==> src/rtl/z_core_pkg.sv <==
// Constants shared across the z_core front end: AXI encodings and the
// prefetch FSM state codes.
package z_core_pkg;

  localparam logic [1:0] RESP_OKAY  = 2'b00;
  localparam logic [1:0] BURST_INCR = 2'b01;
  localparam logic [2:0] SIZE_4B    = 3'b010;

  localparam logic [2:0] ST_IDLE  = 3'd0;
  localparam logic [2:0] ST_ADDR  = 3'd1;
  localparam logic [2:0] ST_DATA  = 3'd2;
  localparam logic [2:0] ST_DRAIN = 3'd3;
  localparam logic [2:0] ST_HALT  = 3'd4;

  function automatic logic resp_is_err(input logic [1:0] resp);
    return resp != RESP_OKAY;
  endfunction

endpackage

==> src/rtl/z_core_sync_fifo.sv <==
// Synchronous FIFO with wrap-bit pointers, a same-cycle flush and a
// free-entry count for callers that reserve space ahead of writing.
module z_core_sync_fifo #(
  parameter  int WIDTH = 32,
  parameter  int DEPTH = 8,
  localparam int IDX_W = $clog2(DEPTH),
  localparam int PTR_W = IDX_W + 1
) (
  input  logic             clk,
  input  logic             rst,
  input  logic             flush,
  input  logic             push,
  input  logic [WIDTH-1:0] push_data,
  input  logic             pop,
  output logic [WIDTH-1:0] head_data,
  output logic             empty,
  output logic             full,
  output logic [PTR_W-1:0] free
);

  logic [PTR_W-1:0] wr_ptr;
  logic [PTR_W-1:0] rd_ptr;
  logic [PTR_W-1:0] count;
  logic [WIDTH-1:0] mem [DEPTH];
  logic             do_push;
  logic             do_pop;

  assign empty = (wr_ptr == rd_ptr);
  // Same index with opposite wrap bits means the writer has lapped the reader.
  assign full  = (wr_ptr[IDX_W-1:0] == rd_ptr[IDX_W-1:0]) &&
                 (wr_ptr[IDX_W] != rd_ptr[IDX_W]);
  assign count = wr_ptr - rd_ptr;
  assign free  = PTR_W'(DEPTH) - count;

  assign do_push = push && !full && !flush;
  assign do_pop  = pop && !empty && !flush;

  assign head_data = mem[rd_ptr[IDX_W-1:0]];

  // NOTE: sequential state uses non-blocking assignments so every flop
  // samples pre-edge values regardless of block evaluation order.
  always_ff @(posedge clk or posedge rst) begin
    if (rst) begin
      wr_ptr <= '0;
      rd_ptr <= '0;
    end else if (flush) begin
      wr_ptr <= '0;
      rd_ptr <= '0;
    end else begin
      if (do_push) wr_ptr <= wr_ptr + PTR_W'(1);
      if (do_pop)  rd_ptr <= rd_ptr + PTR_W'(1);
    end
  end

  // NOTE: the storage array is deliberately not reset; the pointers define
  // which entries are valid, and leaving it unreset lets it map to RAM.
  always_ff @(posedge clk) begin
    if (do_push) mem[wr_ptr[IDX_W-1:0]] <= push_data;
  end

endmodule

==> src/rtl/z_core_i_prefetch_queue.sv <==
// Instruction prefetcher: issues aligned AXI INCR bursts from fetch_pc into
// a queue whose space is reserved before each burst, so m_rready never stalls.
module z_core_i_prefetch_queue
  import z_core_pkg::*;
#(
  parameter int ADDR_W    = 32,
  parameter int DEPTH     = 8,
  parameter int BURST_LEN = 4
) (
  input  logic              clk,
  input  logic              rst,

  input  logic              redirect_valid,
  input  logic [ADDR_W-1:0] redirect_pc,

  output logic              m_arvalid,
  input  logic              m_arready,
  output logic [ADDR_W-1:0] m_araddr,
  output logic [7:0]        m_arlen,
  output logic [2:0]        m_arsize,
  output logic [1:0]        m_arburst,

  input  logic              m_rvalid,
  output logic              m_rready,
  input  logic [31:0]       m_rdata,
  input  logic [1:0]        m_rresp,
  input  logic              m_rlast,

  output logic              instr_valid,
  input  logic              instr_ready,
  output logic [31:0]       instr_data,
  output logic [ADDR_W-1:0] instr_pc,
  output logic              instr_err
);

  localparam int CNT_W   = $clog2(DEPTH) + 1;
  localparam int SUM_W   = CNT_W + 1;
  localparam int BEAT_W  = $clog2(BURST_LEN) + 1;
  localparam int ENTRY_W = 32 + ADDR_W + 1;

  // Beats left before the next BURST_LEN-word boundary.
  function automatic logic [BEAT_W-1:0] burst_beats(input logic [ADDR_W-1:0] pc);
    logic [ADDR_W-1:0] word_off;
    word_off = (pc >> 2) & ADDR_W'(BURST_LEN - 1);
    return BEAT_W'(BURST_LEN) - BEAT_W'(word_off);
  endfunction

  logic [2:0]         state;
  logic [ADDR_W-1:0]  fetch_pc;
  logic               pc_valid;
  logic [ADDR_W-1:0]  beat_pc;
  logic [BEAT_W-1:0]  cur_beats;
  logic [CNT_W-1:0]   reserved;
  logic               err_seen;
  logic               drain_pending;

  logic [BEAT_W-1:0]  next_beats;
  logic               room;
  logic               beat_err;

  logic               fifo_push;
  logic               fifo_pop;
  logic [ENTRY_W-1:0] fifo_wdata;
  logic [ENTRY_W-1:0] fifo_head;
  logic               fifo_empty;
  logic               fifo_full;
  logic [CNT_W-1:0]   fifo_free;

  assign next_beats = burst_beats(fetch_pc);
  assign room       = SUM_W'(fifo_free) >= (SUM_W'(reserved) + SUM_W'(next_beats));
  assign beat_err   = resp_is_err(m_rresp);

  assign m_arvalid = (state == ST_ADDR);
  assign m_rready  = (state == ST_DATA) || (state == ST_DRAIN);
  assign m_arsize  = SIZE_4B;
  assign m_arburst = BURST_INCR;

  // A redirect flushes the queue this cycle, so the beat and pop it meets are dropped.
  assign fifo_push  = (state == ST_DATA) && m_rvalid && !redirect_valid && !fifo_full;
  assign fifo_pop   = instr_valid && instr_ready && !redirect_valid;
  assign fifo_wdata = {m_rdata, beat_pc, beat_err};

  z_core_sync_fifo #(
    .WIDTH (ENTRY_W),
    .DEPTH (DEPTH)
  ) u_queue (
    .clk       (clk),
    .rst       (rst),
    .flush     (redirect_valid),
    .push      (fifo_push),
    .push_data (fifo_wdata),
    .pop       (fifo_pop),
    .head_data (fifo_head),
    .empty     (fifo_empty),
    .full      (fifo_full),
    .free      (fifo_free)
  );

  assign instr_valid = !fifo_empty;
  assign instr_data  = fifo_head[ENTRY_W-1 -: 32];
  assign instr_pc    = fifo_head[ADDR_W:1];
  assign instr_err   = !fifo_empty && fifo_head[0];

  always_ff @(posedge clk or posedge rst) begin
    if (rst) begin
      state         <= ST_IDLE;
      fetch_pc      <= '0;
      pc_valid      <= 1'b0;
      beat_pc       <= '0;
      cur_beats     <= '0;
      reserved      <= '0;
      err_seen      <= 1'b0;
      drain_pending <= 1'b0;
      m_araddr      <= '0;
      m_arlen       <= '0;
    end else begin
      if (redirect_valid) begin
        fetch_pc <= redirect_pc;
        pc_valid <= 1'b1;
        err_seen <= 1'b0;
      end

      case (state)
        ST_IDLE: begin
          // Never launch in the redirect cycle: fetch_pc is still the old stream.
          if (!redirect_valid && pc_valid && room) begin
            state     <= ST_ADDR;
            m_araddr  <= fetch_pc;
            m_arlen   <= 8'(next_beats) - 8'd1;
            cur_beats <= next_beats;
            beat_pc   <= fetch_pc;
            reserved  <= CNT_W'(next_beats);
          end
        end

        ST_ADDR: begin
          // The address phase cannot be withdrawn; remember to discard its data.
          if (redirect_valid) begin
            drain_pending <= 1'b1;
            reserved      <= '0;
          end
          if (m_arready) begin
            drain_pending <= 1'b0;
            if (redirect_valid || drain_pending) begin
              state <= ST_DRAIN;
            end else begin
              state    <= ST_DATA;
              fetch_pc <= fetch_pc + (ADDR_W'(cur_beats) << 2);
            end
          end
        end

        ST_DATA: begin
          if (redirect_valid) begin
            reserved <= '0;
            state    <= (m_rvalid && m_rlast) ? ST_IDLE : ST_DRAIN;
          end else if (m_rvalid) begin
            beat_pc  <= beat_pc + ADDR_W'(4);
            reserved <= reserved - CNT_W'(1);
            if (beat_err) err_seen <= 1'b1;
            if (m_rlast) begin
              reserved <= '0;
              err_seen <= 1'b0;
              state    <= (err_seen || beat_err) ? ST_HALT : ST_IDLE;
            end
          end
        end

        ST_DRAIN: begin
          if (m_rvalid && m_rlast) state <= ST_IDLE;
        end

        ST_HALT: begin
          if (redirect_valid) state <= ST_IDLE;
        end

        default: state <= ST_IDLE;
      endcase
    end
  end

endmodule

==> config.mk <==
export PLATFORM = asap7
export DESIGN_NAME = z_core_i_prefetch_queue
export DESIGN_NICKNAME = d
export VERILOG_FILES = /design/src/rtl/z_core_pkg.sv /design/src/rtl/z_core_sync_fifo.sv /design/src/rtl/z_core_i_prefetch_queue.sv
export SDC_FILE = /design/constraint.sdc
export NUM_CORES = 1
export LEC_CHECK = 0
export ABC_AREA = 1
export CAP_MARGIN = 20
export CORE_MARGIN = 1
export CORE_UTILIZATION = 65
export CORNER = TC
export CTS_BUF_LIST = BUFx8_ASAP7_75t_R
export DETAILED_ROUTE_END_ITERATION = 6
export DONT_BUFFER_PORTS = 1
export PLACE_DENSITY = 0.84
export SLEW_MARGIN = 20
export SYNTH_ARGS = -nofsm -noshare
export SYNTH_HDL_FRONTEND = slang
export SYNTH_SLANG_ARGS = --single-unit
==> constraint.sdc <==
# times in ps, capacitances in fF
create_clock -name clk -period 580 [get_ports clk]
set_clock_uncertainty 15 [all_clocks]
set_input_delay 145 -clock clk [delete_from_list [all_inputs] [get_ports clk]]
set_output_delay 145 -clock clk [all_outputs]
set_load 0.5 [all_outputs]
# Word-level counts from Yosys, hierarchy flattened
# Memory sizes are Yosys's and may differ from the RTL's.
# Cells that the tools add are included.
# totals
reg_bits	125
ram_bits	520
in_bits	73
output_inout_bits	113
elab_cells	111
mem_count	1
# memory_table
memory	words	word_bits	read_ports	rd_ports_with_merged_regs	write_ports	line	text
u_queue.mem	8	65	1	0	1	z_core_sync_fifo.sv:24	logic [WIDTH-1:0] mem [DEPTH];
# op_classes
n_addsub	10
n_lt_le_gt_ge	1
eq_ne	16
n_mux	39
n_reduce_logical	32
# ops
op	n
$mux 32	7
$pmux 32 s2	1
$mux 4	9
$add 32x3->32 const B	1
$add 32x5->32	1
$mux 3	8
$pmux 3 s5	1
$logic_and 1x1->1	14
$pmux 4 s3	1
$mux 1	11
$ne 2x2->1 const B	5
$reduce_bool 2->1	5
$add 4x1->4 const B	2
$reduce_and 4->1	2
$eq 3x2->1 const B	2
$ne 3x3->1 const B	2
$reduce_and 6->1	1
$add 4x3->5	1
$ge 4x5->1	1
$eq 4x4->1	1
$ne 2x1->1 const B	2
$reduce_and 2->1	2
$sub 3x1->4 const B	1
$sub 4x1->4 const B	1
12 further kinds	16

# Logic depth before layout (Yosys ltp)
# Gate-level depths: netlist (run 1).
# depth
word_depth	8
mapped_depth	16
depth_no_buf	12

# By module
# Synthesis (run 1) repeated with hierarchy kept, for this count alone.
# unflattened
hier_cells	4469
area_unflattened_um2	547.581
# by_module_without_submodules
module	instances	cells_per_inst	area_each_um2	seq_area_each_um2
z_core_sync_fifo	1	3675	443.990	154.665
z_core_i_prefetch_queue	1	794	103.591	41.699

# Worst setup path after synthesis (run 1)
# Ideal clock, no wire load.
# synth_timing
path_kind	flip-flop to flip-flop
start	register u_queue.rd_ptr[0]
end	register m_araddr[1]
setup_ps	28.4
arrival_ps	414.4
required_time_ps	536.6
setup_slack_ps	122.3
stages_incl_launch_ff	17
n_path_buf	4
period_less_slack_ps	457.7
path_cell_list	DFFASRHQNx1 > INVx1 > BUFx2 > BUFx2 > NOR2x1 > FAx1 > INVx1 > NOR2x1 > AOI21x1 > OAI21x1 > OAI21x1 > NOR2x1 > NAND2x1 > BUFx6f > BUFx3 > NAND2x1 > OAI21x1
# synth_between
elab_chain_cells	5
# synth_rtl
element	line	text
start: declaration	z_core_sync_fifo.sv:22	logic [PTR_W-1:0] rd_ptr;
start signal: assignment	z_core_sync_fifo.sv:51	if (do_pop) rd_ptr <= rd_ptr + PTR_W'(1);
$sub 4x4->4	z_core_sync_fifo.sv:32	assign count = wr_ptr - rd_ptr;
$sub 4x4->4	z_core_sync_fifo.sv:33	assign free = PTR_W'(DEPTH) - count;
$ge 4x5->1	z_core_i_prefetch_queue.sv:70	assign room = SUM_W'(fifo_free) >= (SUM_W'(reserved) + SUM_W'(next_beats));
$logic_and 1x1->1	z_core_i_prefetch_queue.sv:126	if (!redirect_valid && pc_valid && room) begin
$reduce_and 2->1 (no line)	--	
end signal: assignment	z_core_i_prefetch_queue.sv:128	m_araddr <= fetch_pc;
end: declaration	z_core_i_prefetch_queue.sv:18	output logic [ADDR_W-1:0] m_araddr,
# No other way between the ends.
# A chain may end at the register's enable or synchronous reset.

# Worst setup path after layout (run 1)
# layout_timing
start	register u_queue.rd_ptr[0]
end	output port instr_pc[13]
# layout_between
elab_chain_cells	1
# layout_rtl
element	line	text
$mem_v2 8x65	--	
end: declaration	z_core_i_prefetch_queue.sv:32	output logic [ADDR_W-1:0] instr_pc,
# No other way between the ends.

==> results.toml, run 1 <==
[pwr]
pwr-share-comb = 0.337
ir_worst_vdd_v = 0.00346
p_sw_frac = 0.326
leakagePower_nw = 433
seqPwrFrac = 0.421
power_density_mw_per_mm2 = 9430
intPower_mw = 2.96
power_frac_clock = 0.242
switching_power_mw = 1.43

[floorplan]
die_h_um = 28.1
die-area_um2 = 791
die_w_um = 28.1
core_area_um2 = 676
start_util = 0.657
num_rows = 96
io_pins = 186

[cells_and_area]
syn2layout_area_growth_pct = 5.10
final_cells = 3703
nets = 3482
fin_area_um2 = 466
drive_gt1_frac = 0.174
fillers = 3203
n_antenna_cell = 0

[critical_path]
slowest_stage = "DFFASRHQNx1"
path_max_fanout = 124
crit_top_cell = "AO21x1"
cp_slowest_stage_delay_ps = 59
path_delay_family = "compound AO/OA/AOI/OAI gates"
start_kind = "flip-flop"
end_kind = "output port"
arrival_ps = 440
path_buf_inv = 3
path_class = "reg2out"
required_ps = 420
crit_chain = "BUFx6f, INVx4, BUFx10, AO21x1, AO21x1, AO21x1, NAND2x1"

[yosys]
synth-xor-area-share = 0.0130
synth_comb_area_leader = "compound AO/OA/AOI/OAI gates"
ys_warn_count = 1
synthAdderAreaFrac = 0.00168
synth_flop_cell = "DFFHQNx1"
synth_compound_area_frac = 0.298
async_reset_ff_frac = 0.185
ys_ff_latch = 638
synth_area_um2 = 444
seq_area_frac_synth = 0.442
avgSynthCellArea_um2 = 0.131
synth.distinct_cells = 40
synth_cells = 3398
synthSimpleGateAreaFrac = 0.180

[placed_design]
placed_cells = 3552
hpwl_um = 5530
gp_congestion = 0.578
port_buffers = 0
dp_slack_ps = 79.2
place_area_um2 = 442

[clock_tree]
numCtsBuffers = 76
cts_buffer_depth = 3
cts-root-buf = "BUFx8"
path_clk_slew_ps = 16
tritoncts = "built"
ctsHoldBuffers = 0
h-tree-depth = 3
cts_sinks = 638
clock_latency_ps = 91

[sta]
fmax_mhz = 1670
worst_pin_slew_ps = 293
slew_headroom = 0.0832
setup_ws_ps = -19.7
maxSlewViolCount = 0
whs_ps = 40.3
timing.final.crit_share = 1.03
min_period_ps = 600
hold_violations = 0
setup_viol = 16

[grt]
grtUsageTotal = 0.131
grt_max_degree = 262
grt-ovfl-total = 0
grt_pass1_wl_um = 14000
grt_pass1_vias = 27500

[routing]
first_pass_iters = 4
wirelength_um = 9150
num_vias = 30200
route.detailed.drc = 0
drtIter0Drc = 766
ant_nets = 0
route.detailed.wl_per_inst_um = 2.47
vias_per_cell = 8.15

[status]
status = "complete, but fails checks"
violations = "setup timing"

[min_path]
hp-class = "in2async"

[run]
drv_cap = 0
worst paths after layout:
path / from / endpoint / slack (ps) / depth (start not counted)
hold reg to reg: pc_valid / pc_valid / 43 / 1
setup reg to reg: fetch_pc[2] / m_araddr[25] / 78 / 12
hold / removal: rst / m_araddr[24] / 40 / 1
min in group clk: redirect_pc[9] / fetch_pc[9] / 41 / 2
max in group asynchronous: rst / beat_pc[10] / 397 / 2
setup / recovery: u_queue.rd_ptr[0] / instr_pc[13] / -20 / 7
cell type report:
type,count,area (um2),share of cell area
Tap cell,241,7.03,0.0151
Timing Repair Buffer,79,12.9,0.0276
Inverter,146,6.55,0.0140
Multi-Input combinational cell,2336,219,0.469
Sequential cell,638,196,0.421
Tie cell,129,5.64,0.0121
Clock buffer,102,17.8,0.0383
Clock inverter,32,1.60,0.00344
layer usage:
metal  global-route usage  wire length, um
M7                      0                0
M6                      0                0
M5                 0.0247              195
M2                  0.313             3230
M4                 0.0360             1270
M3                  0.268             4450
worst reg2reg max path, delay by kind of cell (launching register included):
family	cells	stage delay, ps
AO/OA/AOI/OAI	4	74
adder cells (fa/ha/maj)	1	83
buffers and inverters	2	68
flip-flops	1	87
AND/OR/NAND/NOR	5	154
synthesized netlist by cell type (18+ instances only):
library cell  instances  area (um2)
OA21x2              317        32.4
XOR2x2               30        4.81
DFFHQNx1            520         152
BUFx6f               19        2.77
DFFASRHQNx1         118        44.7
BUFx3                44        3.85
NOR2x1              314        27.5
NAND2x1             454        39.7
OAI21x1              67        7.81
AOI21x1              24        2.80
AO21x1              959        83.9
AND2x2               37        3.24
AND3x1               25        2.19
NAND3x1              18        2.89
INVx1               144        6.30
BUFx2               208        15.2
power by group through the flow:
| stage | Sequential [mW] | Clock (mW) | Combinational [mW] |
|---|---|---|---|
| after floorplan | 1.86 | 0 | 1.30 |
| after CTS | 1.85 | 1.07 | 1.43 |
| after detailed placement | 1.89 | 0 | 1.42 |
| after global placement | 1.88 | 0 | 1.40 |
| final | 1.85 | 1.07 | 1.48 |
| after global routing | 1.86 | 1.11 | 1.55 |
cell usage in the layout (no fill, tap or decap), types with 4 or more instances in the layout:
cell         count
INVx1          165
AO221x1          4
BUFx16f          7
AO21x1         959
DFFASRHQNx1    118
AOI22x1          5
OR2x2            5
XOR2x2          30
AND3x1          25
AND4x1           7
NOR3x1           5
NAND3x1         18
DFFHQNx1       520
AOI21x1         24
NAND2x1        454
INVx2            4
OR3x1           15
AO22x1          12
OA21x2         317
NOR2x1         314
XNOR2x2          6
BUFx8          104
BUFx6f          22
AND2x2          37
BUFx24           4
INVx3            6
TIEHIx1        120
OAI21x1         67
BUFx10           8
AO32x1           9
BUFx3           32
TIELOx1          9
OA211x2          6
kinds of logic (layout without fill, tap and decap cells):
family / Yosys count / after routing
AOI/OAI and AO/OA: 1407 / 1407
xor gates and xnor gates: 36 / 36
adders and majority gates: 4 / 4
buffers and inverters: 422 / 359
DFF: 638 / 638
other: 2 / 129
and+or+nand+nor: 889 / 889
through the flow:
step	util	total power, mW	TNS [ps]
2_1_floorplan	-	3.16	0
3_3_place_gp	0.654	3.28	0
3_5_place_dp	0.654	3.31	0
4_1_cts	0.683	4.35	0
5_1_grt	0.690	4.52	-26.5
6_report	0.690	4.40	-213
what timing repair did:
| item | CTS | global route |
|---|---|---|
| setup buffers | 0 | 3 |
| setup endpoints to repair | 0 | 56 |
| resized for setup | 0 | 7 |
registers in the layout (all words and copies together), names as in the netlist:
signal          cells
m_arlen             2
pc_valid            1
u_queue.mem       520
err_seen            1
drain_pending       1
m_araddr           32
cur_beats           2
fetch_pc           32
u_queue.rd_ptr      4
reserved            4
beat_pc            32
state               3
u_queue.wr_ptr      4
No activity file was read; power rests on OpenSTA's default activity.
==> run 2, diff against run 1 <==
==> constraint.sdc (replaced) <==
# times in ps, capacitances in fF
create_clock -name clk -period 643 [get_ports clk]
set_clock_uncertainty 15 [all_clocks]
set_input_delay 160.75 -clock clk [delete_from_list [all_inputs] [get_ports clk]]
set_output_delay 160.75 -clock clk [all_outputs]
set_load 0.5 [all_outputs]
==> run 2 against run 1 <==
The run ends with slew limit, setup timing unresolved. Utilization fell by 1.1 points. Hold slack better by 2.0 ps. Total power decreased by 12%. Non-clock buffer count shrank 30. Combinational power shrank 13%. Critical path depth shrank 2. Final cell count shrank 0.86%. Routed wire length is 4.1% lower. Critical path type unchanged.
==> results.toml, run 2 (synthesis gave the netlist of run 1 again) <==
[status]
status = "complete, but fails checks"
violations = "slew limit, setup timing"

[placed_design]
dp_slack_ps = 104
place_area_um2 = 441
port_buffers = 0
hpwl_um = 5340
gp_congestion = 0.568

[floorplan]
num_rows = 96
die_h_um = 28.1
core_area_um2 = 676
die-area_um2 = 791
die_w_um = 28.1
start_util = 0.657
io_pins = 186

[pwr]
pwr-share-comb = 0.331
seqPwrFrac = 0.429
total_power_mw = 3.89
switching_power_mw = 1.27
p_sw_frac = 0.327
power_density_mw_per_mm2 = 8460
intPower_mw = 2.62
ir_worst_vdd_v = 0.00379
leakagePower_nw = 414
power_frac_clock = 0.240

[critical_path]
crit_chain = "BUFx24, AO21x1, AO21x1, AO21x1, NAND2x1"
cp_slowest_stage_delay_ps = 127
required_ps = 467
path_class = "reg2out"
end_kind = "output port"
arrival_ps = 737
path_max_fanout = 262
crit_top_cell = "AO21x1"
slowest_stage = "AO21x1"
start_kind = "flip-flop"

[sta]
setup_ws_ps = -269
fmax_mhz = 1100
worst_pin_slew_ps = 1008
slew_headroom = -2.15
min_period_ps = 912
hold_violations = 0
setup_tns_ps = -9373
rsz0062_at_grt = "no"
timing.final.crit_share = 1.42
whs_ps = 42.3
setup_viol = 50
maxSlewViolCount = 195

[grt]
grt_pass1_vias = 27400
grt_pass1_wl_um = 13900
grt-ovfl-total = 0
grtUsageTotal = 0.131
grt_max_degree = 263

[cells_and_area]
fin_area_um2 = 459
final_common_cell = "AO21x1"
drive_gt1_frac = 0.168
nets = 3452
final_cell_mix = "AO21x1 (959), DFFHQNx1 (520), NAND2x1 (454)"
n_antenna_cell = 0
syn2layout_area_growth_pct = 3.50
largest_reg_flops = 520

[clock_tree]
path_clk_slew_ps = 15
cts-root-buf = "BUFx8"
cts-resized-gates = 0
ctsHoldBuffers = 0
post-cts-setup-buffers = 0
h-tree-depth = 3
tritoncts = "built"
cts_buffer_depth = 3
clock_latency_ps = 92
numCtsBuffers = 76
cts_sinks = 638

[routing]
vias_per_cell = 8.08
route.detailed.wl_per_inst_um = 2.39
ant_nets = 0
first_pass_iters = 4
route.detailed.drc = 0
num_vias = 29700
wirelength_um = 8770
drtIter0Drc = 575

[min_path]
hp-class = "reg2reg"

[run]
drv_cap = 0
[run 2: cell count changes in the layout (fill, tap and decap cells not counted), sizes merged]
cell | previous run | this run
INV | 178 | 182
BUF | 181 | 145
[run 2: power groups by stage]
stage | logic (mW) | registers, mW | clock network [mW]
6_report | 1.29 | 1.67 | 0.933
5_1_grt | 1.35 | 1.68 | 0.976
2_1_floorplan | 1.17 | 1.68 | 0
4_1_cts | 1.28 | 1.67 | 0.936
3_3_place_gp | 1.26 | 1.70 | 0
3_5_place_dp | 1.28 | 1.70 | 0
[run 2: worst max-delay path, delay by kind of cell, from the launching register on]
kind | cells | cell delay, ps
compound gates | 3 | 180
buf+inv | 1 | 54
flops | 1 | 84
simple gates | 1 | 14
[run 2: layer usage]
layer,up-vias,wire [um],track usage
M5,4,210,0.0258
M7,-,0,0
M2,16200,3130,0.313
M1,11200,-,-
M4,218,1170,0.0379
M3,2040,4260,0.263
M6,0,0,0
[run 2: area by class of cell]
class / instances / area [um2]
fillers: 3315 / 217
clock inverters: 36 / 1.95
repair buffers: 49 / 6.44
clock buffers: 96 / 16.8
well taps: 241 / 7.03
inverters: 146 / 6.55
flip-flops and latches: 638 / 196
tie cells: 129 / 5.64
multi-input cells: 2336 / 219
[run 2: worst paths after layout]
path	slack, ps	cells past startpoint	end	from
min in group asynchronous	62	1	m_araddr[24]	rst
worst max-delay path	-269	5	instr_data[5]	u_queue.rd_ptr[0]
worst min register to register	42	1	pc_valid	pc_valid
worst min-delay path	42	1	pc_valid	pc_valid
worst max register to register	101	12	beat_pc[0]	fetch_pc[2]
max in group asynchronous	428	2	beat_pc[5]	rst
[run 2: metrics by stage]
step                std cells   util
floorplan                3525      -
global placement         3539  0.652
detailed placement       3539  0.652
CTS                      3671  0.679
global route             3671  0.679
finish                   3671  0.679
==> run 3, diff against run 2 <==
--- a/config.mk
+++ b/config.mk
@@ -5,7 +5,6 @@
 export SDC_FILE = /design/constraint.sdc
 export NUM_CORES = 1
 export LEC_CHECK = 0
-export ABC_AREA = 1
 export CAP_MARGIN = 20
 export CORE_MARGIN = 1
 export CORE_UTILIZATION = 65
==> run 3 against run 2 <==
The flow now finishes without violations. Sequential power up 4%. Die area up 2.3%. Utilization up 0.57 points. Synthesized area up 2.5%. Worst setup slack better by 280 ps. Register-to-register slack worse by 48 ps.
==> results.toml, run 3 <==
[pwr]
switching_power_mw = 1.28
seqPwrFrac = 0.430
intPower_mw = 2.77
leakagePower_nw = 435
power_density_mw_per_mm2 = 8540
pwr-share-comb = 0.332
ir_worst_vdd_v = 0.00412
p_sw_frac = 0.315
power_frac_clock = 0.237

[yosys]
avgSynthCellArea_um2 = 0.129
synth_area_um2 = 455
synth.most_common_cell = "DFFHQNx1"
yosys-top-cells-area = "DFFHQNx1 (33%), DFFASRHQNx1 (9.8%), NAND2x1 (7.7%), AO21x1 (7.4%), OA21x2 (6.2%)"
ys_warn_count = 1
async_reset_ff_frac = 0.185
synth_flop_cell = "DFFHQNx1"
synth_top_area_share = 0.333
seq_area_frac_synth = 0.432
synth.distinct_cells = 43
synthTopCellsByCount = "DFFHQNx1 (520), NAND2x1 (400), AO21x1 (384), INVx1 (329), BUFx2 (290)"
synth_cells = 3539
yosysTopAreaCell = "DFFHQNx1"
ys_ff_latch = 638

[floorplan]
core_area_um2 = 692
die_h_um = 28.5
die-area_um2 = 810
io_pins = 186
die_w_um = 28.5
num_rows = 97
start_util = 0.658

[routing]
first_pass_iters = 4
wirelength_um = 9700
drtIter0Drc = 718
ant_nets = 0
num_vias = 31300
route.detailed.drc = 0
vias_per_cell = 8.22
route.detailed.wl_per_inst_um = 2.55

[critical_path]
start_kind = "flip-flop"
required_ps = 467
path_class = "reg2out"
arrival_ps = 460
end_kind = "output port"
path_max_fanout = 88

[clock_tree]
h-tree-depth = 3
tritoncts = "built"
clock_latency_ps = 94
cts_buffer_depth = 3
cts_sinks = 638
numCtsBuffers = 76
cts-root-buf = "BUFx8"
path_clk_slew_ps = 16

[cells_and_area]
n_antenna_cell = 0
final_common_cell = "DFFHQNx1"
drive_gt1_frac = 0.287
fin_area_um2 = 474
final_cell_mix = "DFFHQNx1 (520), NAND2x1 (400), AO21x1 (384)"
largest_reg_flops = 520
nets = 3581
syn2layout_area_growth_pct = 4.15

[sta]
worst_pin_slew_ps = 268
maxSlewViolCount = 0
whs_ps = 40.3
fmax_mhz = 1570
slew_headroom = 0.163
timing.final.crit_share = 0.988
setup_tns_ps = 0
min_period_ps = 635
hold_violations = 0
setup_viol = 0
rsz0062_at_grt = "no"

[placed_design]
port_buffers = 0
hpwl_um = 5990
place_area_um2 = 452
gp_congestion = 0.584

[grt]
grt_pass1_wl_um = 14900
grt_pass1_vias = 28600
grt_max_degree = 169
grtUsageTotal = 0.142
grt-ovfl-total = 0

[status]
status = "complete, no violations"

[run]
drv_cap = 0

[min_path]
hp-class = "reg2reg"
==> run 3: changes by cell type after synthesis, moves of 54 or more <==
cell     change
INVx1      +185
OA211x2    +209
BUFx2       +82
AO21x1     -575
OR3x1      +113
AOI21x1     +89
AND2x2     +227
NAND2x1     -54
NOR2x1     -114
==> run 3: layout make-up <==
cell class | instances | area, um2
Clock buffer | 101 | 17.7
Clock inverter | 32 | 1.68
Tie cell | 129 | 5.64
Sequential cell | 638 | 196
Timing Repair Buffer | 57 | 8.49
Inverter | 329 | 14.5
Tap cell | 243 | 7.09
Fill cell | 3362 | 218
Multi-Input combinational cell | 2274 | 222
==> run 3: repair_timing <==
action | 4_1_cts | 5_1_grt
hold buffers | 0 | 0
resized for setup | 0 | 2
hold endpoints to repair | 0 | 0
setup buffers | 0 | 2
endpoints found under the setup margin | 0 | 6
==> run 3: metal layers <==
layer | track usage | routed length [um] | up-vias | share of wire
M4 | 0.0430 | 1280 | 261 | 0.13
M7 | 0 | 0 | - | 0
M2 | 0.311 | 3150 | 17200 | 0.32
M5 | 0.0349 | 339 | 2 | 0.035
M3 | 0.303 | 4930 | 2290 | 0.51
M6 | 0 | 3 | 0 | 0.00031
M1 | - | - | 11600 | -
==> run 3: per-stage QoR <==
step           worst slack (ps)  instances   util  power, mW
2_1_floorplan              95.5       3666      -       2.95
3_3_place_gp               76.7       3660  0.653       3.06
3_5_place_dp               63.4       3660  0.653       3.09
4_1_cts                    37.7       3793  0.681       4.03
5_1_grt                    4.70       3803  0.685       4.16
6_report                   7.58       3803  0.685       4.05
==> run 3: cell families (layout without fill, tap and decap cells) <==
group / count (synthesis) / in the layout / share of synthesized area
simple gates: 1132 / 1132 / 0.220
compound gates: 1111 / 1111 / 0.257
buf+inv: 625 / 519 / 0.0793
fa+ha+maj: 4 / 4 / 0.00163
flops: 638 / 638 / 0.432
xor+xnor: 27 / 27 / 0.00955
other cells: 2 / 129 / 0.000192
==> run 3: path summary, 6_finish.rpt <==
path | from | end | slack, ps | depth (start not counted)
worst min-delay path | pc_valid | pc_valid | 40 | 1
worst max-delay path | u_queue.rd_ptr[0] | instr_data[6] | 8 | 7
worst min register to register | pc_valid | pc_valid | 40 | 1
min in group asynchronous | rst | m_araddr[1] | 41 | 1
max in group asynchronous | rst | m_araddr[22] | 419 | 4
worst max register to register | fetch_pc[2] | beat_pc[18] | 53 | 8
==> run 3: critical path, cell delays in order (launching register included) <==
cell and delay (ps):
DFFASRHQNx1 82, BUFx10 42, BUFx24 32, BUFx24 56
NAND2x1 29, OA211x2 31, OR3x1 17, OA21x2 22
==> run 3: power by group through the flow <==
stage | logic [mW] | registers, mW | clock network, mW
detailed placement | 1.32 | 1.77 | 0
global placement | 1.29 | 1.77 | 0
global route | 1.40 | 1.75 | 1.00
finish | 1.35 | 1.74 | 0.961
floorplan | 1.26 | 1.68 | 0
CTS | 1.32 | 1.74 | 0.962
